### config.mk
export PLATFORM = asap7
export DESIGN_NAME = data_bus_arbiter
export DESIGN_NICKNAME = d
export VERILOG_FILES = /design/src/rtl/data_bus_arbiter.sv
export SDC_FILE = /design/constraint.sdc
export NUM_CORES = 1
export LEC_CHECK = 0
export BUFFER_PORTS_ARGS = -buffer_cell BUFx2_ASAP7_75t_R
export CAP_MARGIN = 20
export CORE_ASPECT_RATIO = 0.6
export CORE_MARGIN = 1.5
export CORE_UTILIZATION = 48
export CORNER = WC
export CTS_BUF_LIST = BUFx8_ASAP7_75t_R
export CTS_CLUSTER_DIAMETER = 25
export DETAILED_ROUTE_END_ITERATION = 10
export PLACE_DENSITY = 0.77
export RECOVER_POWER = 50
export SLEW_MARGIN = 10
export SYNTH_ARGS = -nofsm -noshare
export SYNTH_HDL_FRONTEND = slang
export SYNTH_SLANG_ARGS = --single-unit
### constraint.sdc
# times in ps, capacitances in fF
create_clock -name clk -period 410 [get_ports clk]
set_input_delay 82 -clock clk [delete_from_list [all_inputs] [get_ports clk]]
set_output_delay 82 -clock clk [all_outputs]
set_load 3 [all_outputs]
### src/rtl/data_bus_arbiter.sv
// rtl/data_bus_arbiter.sv - two-master data RAM arbiter/sequencer with watchdog; optional ARB_ROUND_ROBIN_EN
module data_bus_arbiter #(
  parameter int unsigned TIMEOUT = 16
) (
  input  logic        clk,
  input  logic        rst,
  input  logic        cpu_ce,
  input  logic        cpu_we,
  input  logic [31:0] cpu_addr,
  input  logic [3:0]  cpu_sel,
  input  logic [31:0] cpu_wdata,
  output logic [31:0] cpu_rdata,
  output logic        cpu_stall,
  input  logic        dma_req,
  input  logic        dma_we,
  input  logic [31:0] dma_addr,
  input  logic [3:0]  dma_sel,
  input  logic [31:0] dma_wdata,
  output logic [31:0] dma_rdata,
  output logic        dma_ack,
  output logic        ram_ce,
  output logic        ram_we,
  output logic [31:0] ram_addr,
  output logic [3:0]  ram_sel,
  output logic [31:0] ram_wdata,
  input  logic [31:0] ram_rdata,
  input  logic        ram_ack,
  output logic        timeout_err
);

  localparam logic [2:0] S_IDLE     = 3'd0;
  localparam logic [2:0] S_BUSY_CPU = 3'd1;
  localparam logic [2:0] S_BUSY_DMA = 3'd2;
  localparam logic [2:0] S_DONE_CPU = 3'd3;
  localparam logic [2:0] S_DONE_DMA = 3'd4;

  localparam logic [7:0] LAST_CNT = 8'(TIMEOUT - 1);

  logic [2:0] state;
  logic [7:0] cnt;
  logic       grant_cpu;

`ifdef ARB_ROUND_ROBIN_EN
  // 1 = CPU won the previous grant, 0 = DMA (reset value)
  logic last_grant;

  // Under contention the requester not granted last time wins
  always_comb begin
    grant_cpu = cpu_ce && (!dma_req || !last_grant);
  end
`else
  // Fixed priority: the CPU wins whenever it requests
  always_comb begin
    grant_cpu = cpu_ce;
  end
`endif

  // The pipeline is held for the whole access except the CPU's completion cycle
  assign cpu_stall = cpu_ce && (state != S_DONE_CPU);

  // Transaction sequencer: latch the winner, wait for ack or watchdog, report completion
  always_ff @(posedge clk) begin
    if (!rst) begin
      state       <= S_IDLE;
      cnt         <= 8'd0;
      ram_ce      <= 1'b0;
      ram_we      <= 1'b0;
      ram_addr    <= 32'd0;
      ram_sel     <= 4'd0;
      ram_wdata   <= 32'd0;
      cpu_rdata   <= 32'd0;
      dma_rdata   <= 32'd0;
      dma_ack     <= 1'b0;
      timeout_err <= 1'b0;
`ifdef ARB_ROUND_ROBIN_EN
      last_grant  <= 1'b0;
`endif
    end else begin
      dma_ack     <= 1'b0;
      timeout_err <= 1'b0;
      case (state)
        S_IDLE: begin
          cnt <= 8'd0;
          if (grant_cpu) begin
            ram_ce    <= 1'b1;
            ram_we    <= cpu_we;
            ram_addr  <= cpu_addr;
            ram_sel   <= cpu_sel;
            ram_wdata <= cpu_wdata;
            state     <= S_BUSY_CPU;
`ifdef ARB_ROUND_ROBIN_EN
            last_grant <= 1'b1;
`endif
          end else if (dma_req) begin
            ram_ce    <= 1'b1;
            ram_we    <= dma_we;
            ram_addr  <= dma_addr;
            ram_sel   <= dma_sel;
            ram_wdata <= dma_wdata;
            state     <= S_BUSY_DMA;
`ifdef ARB_ROUND_ROBIN_EN
            last_grant <= 1'b0;
`endif
          end
        end
        S_BUSY_CPU, S_BUSY_DMA: begin
          // An ack on the last watchdog cycle still completes normally
          if (ram_ack) begin
            if (state == S_BUSY_CPU) cpu_rdata <= ram_rdata;
            else                     dma_rdata <= ram_rdata;
            ram_ce  <= 1'b0;
            ram_we  <= 1'b0;
            dma_ack <= (state == S_BUSY_DMA);
            state   <= (state == S_BUSY_CPU) ? S_DONE_CPU : S_DONE_DMA;
          end else if (cnt == LAST_CNT) begin
            if (state == S_BUSY_CPU) cpu_rdata <= 32'd0;
            else                     dma_rdata <= 32'd0;
            ram_ce      <= 1'b0;
            ram_we      <= 1'b0;
            timeout_err <= 1'b1;
            dma_ack     <= (state == S_BUSY_DMA);
            state       <= (state == S_BUSY_CPU) ? S_DONE_CPU : S_DONE_DMA;
          end else begin
            cnt <= cnt + 8'd1;
          end
        end
        S_DONE_CPU, S_DONE_DMA: begin
          state <= S_IDLE;
        end
        default: begin
          state  <= S_IDLE;
          ram_ce <= 1'b0;
          ram_we <= 1'b0;
        end
      endcase
    end
  end

endmodule

==> results.yml, run 1 <==
setup_path:
  ff2ff_path_depth: 5
  worstSetupPathType: "reg -> reg"
  r2r_end: "cnt[6]"
  cp-start-kind: "flip-flop"
  crit_required_ps: 479
  reg2reg_from: "cnt[3]"
  crit_path_end_kind: "flip-flop"
  arrival_ps: 464
  crit_fanout: 8
  r2r_slack_ps: 14
timing:
  slew-limit-headroom: 0.5005
  finalClockSkew_ps: 5.874
  worst_pin_slew_ps: 159.8
  period_minus_slack_ps: 395.5
  holdWs_ps: 45.79
  clock.fmax_mhz: 2528
  rsz0062_at_grt: "no"
  finalSetupViolCount: 0
  slew_viol_final: 0
  fin_crit_sh: 0.9647
  hold_viol: 0
layout:
  area_delta_synth_final_pct: 20.40
  multi_input_area_um2: 50.55
  fillers: 1214
  drive_gt1_frac: 0.4922
  seq_area_um2: 42.87
  nNetsFinal: 1375
  n_antenna_cell: 0
  final_core_util: 0.5870
floorplan:
  die_w_um: 22.60
  core_um2: 227.0
  fp.dieArea_um2: 333.6
  die_h_um: 14.76
  initial_core_util: 0.4876
  ios: 312
  fp-row-count: 43
synth:
  synth_common_cells: "151 x INVx1, 147 x DFFHQNx1, 124 x BUFx2"
  ys_types: 29
  synth_most_common_cell: "INVx1"
  synthFlopType: "DFFHQNx1"
  yosys.area.top_type: "DFFHQNx1"
  syn-cell-area_um2: 110.7
  ys_top_cells_by_area: "DFFHQNx1 39%, BUFx2 8.2%, OA211x2 7.6%"
  syn_area_per_cell_um2: 0.1138
  synth_top_cell_area_share: 0.3874
  ys_seq_area_frac: 0.3874
  synth-async-reset-ratio: 0
  ys_ff_latch: 147
  syn_nets: 1147
  netlist_instances: 972
  synth_warnings: 1
global_route:
  grt_overflow_total: 0
  grt_max_degree: 65
  grt_pass1_wl_um: 4177
  grt_pass1_vias: 8032
  grtUsageTotal: 0.09822
place:
  place_hpwl_um: 2134
  placement.io_buffers: 311
  gp_congestion: 0.5712
pwr:
  power_density_nw_per_um2: 6657
  p_leak_nw: 1785
  switching_share: 0.3012
  pwr-share-seq: 0.452
  ir_drop_uv: 3167
  p_sw_uw: 267.1
  cell_internal_pwr_uw: 618.0
  combPwrFrac: 0.276
  clock_power_share: 0.273
cts:
  clockRootBuffer: "BUFx8"
  cts_tree: "built"
  clk_path_buf_depth: 2
  cts_max_level: 4
  ctsHoldBuffers: 0
  cts.clk_slew.worst_paths_ps: 23
  cts_buffers: 17
  clk_latency_ps: 90
  clock-sinks: 147
  post_cts_resized: 0
detailed_routing:
  dr.pass1.iters: 4
  via_per_inst: 6.807
  route.detailed.drc: 0
  routed_wl_um: 2781
  drt_iter0_drc: 165
  wl_per_cell_um: 2.141
  num_vias: 8842
  ant_nets: 0
worst_hold_path:
  holdCritPathClass: "in -> reg"
  min_path_cells: 3
  hold_start: "ram_ack"
  min_to: "timeout_err"
outcome:
  run_status: "completed"
flow_run:
  drv_cap: 0
-- final cells by class --
cell class | instances | area share
inverter | 152 | 0.05012
clock buffer | 17 | 0.02232
clock inverter | 15 | 0.007113
tap | 86 | 0.01882
multi-input combinational | 532 | 0.3794
sequential | 147 | 0.3217
timing repair buffer | 350 | 0.2005
-- state kept, by name, indices dropped and copies added, names as in the netlist --
name         count
cnt              8
ram_wdata       32
timeout_err      1
ram_sel          4
cpu_rdata       32
ram_addr        32
dma_rdata       32
state            3
ram_ce           1
ram_we           1
dma_ack          1
-- how the worst max path moves through the flow --
| stage | startpoint | to | depth (start not counted) |
|---|---|---|---|
| after detailed placement | cpu_ce | ram_addr[14] | 6 |
| after floorplan | cnt[0] | ram_we | 6 |
| after global placement | cpu_ce | ram_addr[14] | 6 |
| after CTS | cnt[3] | cnt[6] | 5 |
| after global routing | state[0] | cpu_stall | 4 |
| final | cnt[3] | cnt[6] | 5 |
-- cell families after synthesis --
family	Yosys count	synth area share
compound gates	231	0.2157
xor+xnor	1	0.001449
buf+inv	293	0.1559
flops	147	0.3874
simple gates	300	0.2397
-- power by group through the flow --
| stage | Clock (mW) | Sequential [mW] | Combinational [mW] |
|---|---|---|---|
| 2_1_floorplan | 0 | 0.409 | 0.195 |
| 3_3_place_gp | 0 | 0.412 | 0.243 |
| 3_5_place_dp | 0 | 0.412 | 0.244 |
| 4_1_cts | 0.244 | 0.401 | 0.246 |
| 5_1_grt | 0.254 | 0.402 | 0.257 |
| 6_report | 0.242 | 0.401 | 0.244 |
-- critical path, stage by stage, from the launching register on --
cell,delay [ps]
DFFHQNx1,81
OR4x2,91
OR3x1,66
AOI21x1,52
AO22x1,54
AO21x1,30
-- timing repair --
action,in CTS,in global routing
gates cloned,0,0
pin swaps,0,2
setup endpoints to repair,1,7
setup buffers,2,1
-- placed cells by master, fill, tap and decap left out, types with 2 or more instances in the layout --
master    count
AND2x2       72
AND3x1       75
AND4x1        3
AO21x1       76
AO22x1        2
AO32x1        2
AOI21x1       5
BUFx2       329
BUFx3         2
BUFx5         6
BUFx6f       12
BUFx8        17
DFFHQNx1    147
INVx1       156
INVx2         4
INVx3         4
INVx4         2
NAND2x1      70
NOR2x1       69
OA211x2      72
OA21x2       70
OR3x1         5
-- metal layers --
layer,vias up,share of wire,GRT usage,wire length (um)
M1,3499,-,-,-
M3,656,0.41,0.1687,1138
M7,-,0,0,0
M5,0,0.084,0.04787,234
M4,247,0.12,0.04180,324
M6,0,0,0,0
M2,4440,0.39,0.2271,1083
-- metrics by stage --
step	std cells	setup slack, ps	cell area, um^2	total power [mW]	setup TNS, ps
after CTS	1298	9.027	133.2	0.8911	0
final	1299	14.48	133.2	0.8869	0
after global routing	1299	1.778	133.2	0.9138	0
after floorplan	972	-11.34	110.7	0.6047	-11.35
after global placement	1264	9.072	129.1	0.6547	0
after detailed placement	1264	8.073	129.1	0.6561	0
Power figures use the tool's default switching activity.
==> run 2, diff against run 1 <==
--- a/config.mk
+++ b/config.mk
@@ -16,6 +16,7 @@
 export DETAILED_ROUTE_END_ITERATION = 10
 export PLACE_DENSITY = 0.77
 export RECOVER_POWER = 50
+export SETUP_SLACK_MARGIN = 20.0
 export SLEW_MARGIN = 10
 export SYNTH_ARGS = -nofsm -noshare
 export SYNTH_HDL_FRONTEND = slang
==> constraint.sdc (replaced) <==
# times in ps, capacitances in fF
create_clock -name clk -period 340 [get_ports clk]
set_input_delay 68 -clock clk [delete_from_list [all_inputs] [get_ports clk]]
set_output_delay 68 -clock clk [all_outputs]
set_load 3 [all_outputs]
==> results.yml, run 2 (synthesized netlist as in run 1, its figures left out) <==
setup_path:
  crit_path_end_kind: "flip-flop"
  worstSetupPathType: "reg -> reg"
  slowest_delay_ps: 85
  crit_required_ps: 410
  cp_cell_sequence: "BUFx3 > INVx3 > OR4x1 > BUFx10 > BUFx12f > NAND2x1 > OA211x2"
  crit_path_top_delay_cell: "DFFHQNx1"
  arrival_ps: 454
  cp-start-kind: "flip-flop"
  crit_fanout: 15
  ff2ff_path_depth: 7
pwr:
  ir_drop_uv: 3456
  power.total_mw: 1.191
  power_density_nw_per_um2: 7739
  p_leak_nw: 2232
timing:
  rsz0062_at_grt: "yes"
  clock.fmax_mhz: 2601
  worst_pin_slew_ps: 215.2
  finalClockSkew_ps: 5.370
  fin_ws_ps: -44.44
  hold_viol: 0
  fin_crit_sh: 1.131
  slew_viol_final: 0
  period_minus_slack_ps: 384.4
  finalSetupViolCount: 146
  slew-limit-headroom: 0.3275
place:
  placement.io_buffers: 311
  dp.cells: 1304
  dpl-instance-area_um2: 139.3
  gp_congestion: 0.5695
  place_hpwl_um: 2245
layout:
  nNetsFinal: 1514
  n_antenna_cell: 0
  mostFrequentLayoutCells: "417 x BUFx2, 150 x INVx1, 147 x DFFHQNx1, 76 x AO21x1, 74 x AND3x1"
  drive_gt1_frac: 0.6324
  design_area_um2: 153.9
  instances_no_fill: 1438
  layout_commonest_cell: "BUFx2"
  area_delta_synth_final_pct: 39.06
floorplan:
  ios: 312
  die_w_um: 22.60
  fp.dieArea_um2: 333.6
  fp-row-count: 43
  core_um2: 227.0
  initial_core_util: 0.4876
  die_h_um: 14.76
flow_run:
  drv_cap: 0
detailed_routing:
  num_vias: 9493
  dr.pass1.iters: 4
  ant_nets: 0
  wl_per_cell_um: 2.048
  drt_iter0_drc: 162
  routed_wl_um: 2945
  route.detailed.drc: 0
  via_per_inst: 6.602
cts:
  cts_buffers: 17
  clk_path_buf_depth: 2
  clock-sinks: 147
  clockRootBuffer: "BUFx8"
  cts_tree: "built"
  clk_latency_ps: 90
  cts.clk_slew.worst_paths_ps: 26
  cts_max_level: 4
global_route:
  grt_pass1_vias: 8631
  grt_overflow_total: 0
  grt_pass1_wl_um: 4363
  grtUsageTotal: 0.1022
  grt_max_degree: 51
outcome:
  run_status: "finished, violations left"
  violations: "setup timing"
worst_hold_path:
  holdCritPathClass: "in -> reg"
  min_path_cells: 3
==> run 2: cell count changes in the layout (fill, tap and decap cells not counted), sizes merged <==
cell,before,now
BUF,367,508
INV,167,165
==> run 2: final timing paths <==
check | start | endpoint | slack (ps)
worst max-delay path | state[0] | ram_addr[22] | -44
worst min register to register | ram_ce | ram_ce | 96
worst max register to register | state[0] | ram_addr[22] | -44
worst min-delay path | ram_rdata[8] | cpu_rdata[8] | 34
==> run 2: layer usage <==
metal | global-route usage | vias up | wire, um
M1 | - | 3777 | -
M2 | 0.2319 | 4865 | 1136
M3 | 0.1816 | 640 | 1275
M4 | 0.04643 | 211 | 332
M5 | 0.04366 | 0 | 201
M6 | 0 | 0 | 0
M7 | 0 | - | 0
==> run 2: power by group <==
part	internal, mW	switching (mW)
Sequential	0.459	0.0218
Combinational	0.202	0.189
Clock	0.161	0.156
==> run 2: timing repair <==
| action | in CTS | in global routing |
|---|---|---|
| hold endpoints to repair | 0 | 0 |
| pin swaps | 11 | 12 |
| setup buffers | 16 | 83 |
| setup endpoints to repair | 164 | 248 |
| gates resized for setup | 38 | 40 |
| hold buffers | 0 | 0 |
| gates cloned | 1 | 2 |
==> run 2: area by class of cell <==
cell class | count | area (um^2)
inverters | 152 | 6.721
fillers | 1142 | 73.06
well taps | 86 | 2.508
multi-input cells | 532 | 57.47
repair buffers | 489 | 39.96
flip-flops and latches | 147 | 42.87
clock inverters | 13 | 1.035
clock buffers | 19 | 3.324
==> run 2: through the flow <==
stage	setup TNS (ps)	util	hold slack [ps]	setup WS (ps)
final	-5214	0.6781	33.93	-44.44
after global routing	-6301	0.6781	28.86	-52.07
after CTS	-4795	0.6445	31.06	-41.32
after detailed placement	-4525	0.6136	96.95	-41.24
after global placement	-3686	0.6136	96.21	-33.22
after floorplan	-6288	-	82.37	-81.34
==> run 2: critical path: cells and delay by family (launching register included) <==
family                 cells  cell delay (ps)
AND/OR/NAND/NOR            2               78
buffers and inverters      4              148
AO/OA/AOI/OAI              1               41
flip-flops                 1               85
==> run 3, diff against run 2 <==
--- a/config.mk
+++ b/config.mk
@@ -16,7 +16,6 @@
 export DETAILED_ROUTE_END_ITERATION = 10
 export PLACE_DENSITY = 0.77
 export RECOVER_POWER = 50
-export SETUP_SLACK_MARGIN = 20.0
 export SLEW_MARGIN = 10
 export SYNTH_ARGS = -nofsm -noshare
 export SYNTH_HDL_FRONTEND = slang
==> results.yml, run 3 (synthesized netlist as in run 1, its figures left out) <==
worst_hold_path:
  min_to: "cpu_rdata[8]"
  holdCritPathClass: "in -> reg"
  hold_start: "ram_rdata[8]"
  min_path_cells: 3
pwr:
  clock_power_share: 0.272
  combPwrFrac: 0.305
  power.total_mw: 1.164
  switching_share: 0.3090
  p_leak_nw: 2092
  cell_internal_pwr_uw: 802.4
  power_density_nw_per_um2: 7936
  ir_drop_uv: 3396
  pwr-share-seq: 0.423
  p_sw_uw: 359.8
cts:
  cts_tree: "built"
  cts_max_level: 4
  clock-sinks: 147
  cts.clk_slew.worst_paths_ps: 26
  clockRootBuffer: "BUFx8"
  ctsHoldBuffers: 0
  cts_buffers: 17
  clk_path_buf_depth: 2
  clk_latency_ps: 90
detailed_routing:
  via_per_inst: 6.723
  m2_length_um: 1134
  route.detailed.drc: 0
  dr.pass1.iters: 4
  wl_m4_um: 308
  drt_iter0_drc: 176
  route.m3.wl_um: 1195
  wl_per_cell_um: 2.119
  num_vias: 9042
  ant_nets: 0
  routed_wl_um: 2850
layout:
  fillers: 1167
  mostFrequentLayoutCells: "346 x BUFx2, 150 x INVx1, 147 x DFFHQNx1, 76 x AO21x1, 74 x AND3x1"
  seq_area_um2: 42.87
  nNetsFinal: 1421
  drive_gt1_frac: 0.6052
  n_antenna_cell: 0
  multi_input_area_um2: 57.47
  area_delta_synth_final_pct: 32.57
  layout_commonest_cell: "BUFx2"
setup_path:
  cp-start-kind: "flip-flop"
  crit_fanout: 15
  arrival_ps: 454
  crit_required_ps: 410
  r2r_end: "ram_addr[15]"
  r2r_slack_ps: -44
  ff2ff_path_depth: 7
  worstSetupPathType: "reg -> reg"
  reg2reg_from: "state[0]"
  crit_path_end_kind: "flip-flop"
floorplan:
  die_h_um: 14.76
  fp.dieArea_um2: 333.6
  fp-row-count: 43
  die_w_um: 22.60
  core_um2: 227.0
  initial_core_util: 0.4876
  ios: 312
timing:
  fin_ws_ps: -43.76
  hold_viol: 0
  clock.fmax_mhz: 2606
  finalSetupViolCount: 146
  slew_viol_final: 0
  finalClockSkew_ps: 5.268
  fin_crit_sh: 1.129
  rsz0062_at_grt: "yes"
  period_minus_slack_ps: 383.8
  slew-limit-headroom: 0.3649
  worst_pin_slew_ps: 203.2
place:
  placement.io_buffers: 311
  pre_cts_ws_ps: -41.24
  place_hpwl_um: 2245
  gp_congestion: 0.5695
global_route:
  grt-busiest-layer: "M2"
  grt_max_degree: 51
  grt_pass1_wl_um: 4340
  grt_pass1_vias: 8566
  grt_overflow_total: 0
  grt_use_m2: 0.2315
  use_m3: 0.1793
  grtUsagem4: 0.04632
  grtUsageTotal: 0.1017
outcome:
  run_status: "finished, violations left"
  violations: "setup timing"
flow_run:
  drv_cap: 0
==> run 3: changes by cell type in the layout (fill, tap and decap cells not counted), sizes merged <==
cell / before / now
BUF: 508 / 415
==> run 3: layer usage <==
| metal | part of all wire | up-vias |
|---|---|---|
| M2 | 0.40 | 4650 |
| M6 | 0 | 0 |
| M3 | 0.42 | 585 |
| M5 | 0.074 | 0 |
| M1 | - | 3591 |
| M4 | 0.11 | 216 |
| M7 | 0 | - |
==> run 3: how the worst max path moves through the flow <==
stage             start           end  slack [ps]  cells past startpoint
3_3_place_gp   state[0]        cnt[5]         -33                      5
2_1_floorplan    cnt[0]        ram_we         -81                      6
3_5_place_dp     cnt[3]        cnt[7]         -41                      5
4_1_cts          cnt[3]        cnt[7]         -41                      6
6_report       state[0]  ram_addr[15]         -44                      7
5_1_grt        state[0]  ram_addr[16]         -53                      7
==> run 3: repair_timing <==
action,CTS,global route
hold endpoints to repair,0,0
resized for setup,25,25
gates cloned,1,2
pin swaps,11,10
setup buffers,5,1
setup endpoints to repair,147,147
==> run 3: power by group through the flow <==
| stage | combinational, mW | sequential, mW | clock [mW] |
|---|---|---|---|
| 3_3_place_gp | 0.332 | 0.506 | 0 |
| 2_1_floorplan | 0.290 | 0.503 | 0 |
| 3_5_place_dp | 0.334 | 0.507 | 0 |
| 6_report | 0.356 | 0.492 | 0.316 |
| 4_1_cts | 0.346 | 0.492 | 0.320 |
| 5_1_grt | 0.372 | 0.494 | 0.334 |
==> run 3: critical path, cell delays in order (launching register included) <==
cell      delay [ps]
DFFHQNx1          85
BUFx3             42
INVx3             12
OR4x1             61
BUFx10            50
BUFx12f           43
NAND2x2           16
OA211x2           40
==> run 3: final cells by class <==
cell class / instances / share of cell area
Tap cell: 86 / 0.01709
Clock buffer: 19 / 0.02266
Inverter: 152 / 0.04582
Clock inverter: 13 / 0.007056
Multi-Input combinational cell: 532 / 0.3918
Timing Repair Buffer: 396 / 0.2234
Sequential cell: 147 / 0.2922
==> run 3: per-stage QoR <==
stage                     hold WS, ps  area (um^2)  instances    util  setup TNS [ps]
after floorplan                 82.37        120.9        972       -           -6288
after global placement          96.21        139.3       1304  0.6136           -3686
after detailed placement        96.95        139.3       1304  0.6136           -4525
after CTS                       31.06        145.1       1342  0.6391           -4814
after global routing            28.68        146.7       1345  0.6464           -6340
final                           33.99        146.7       1345  0.6464           -5172
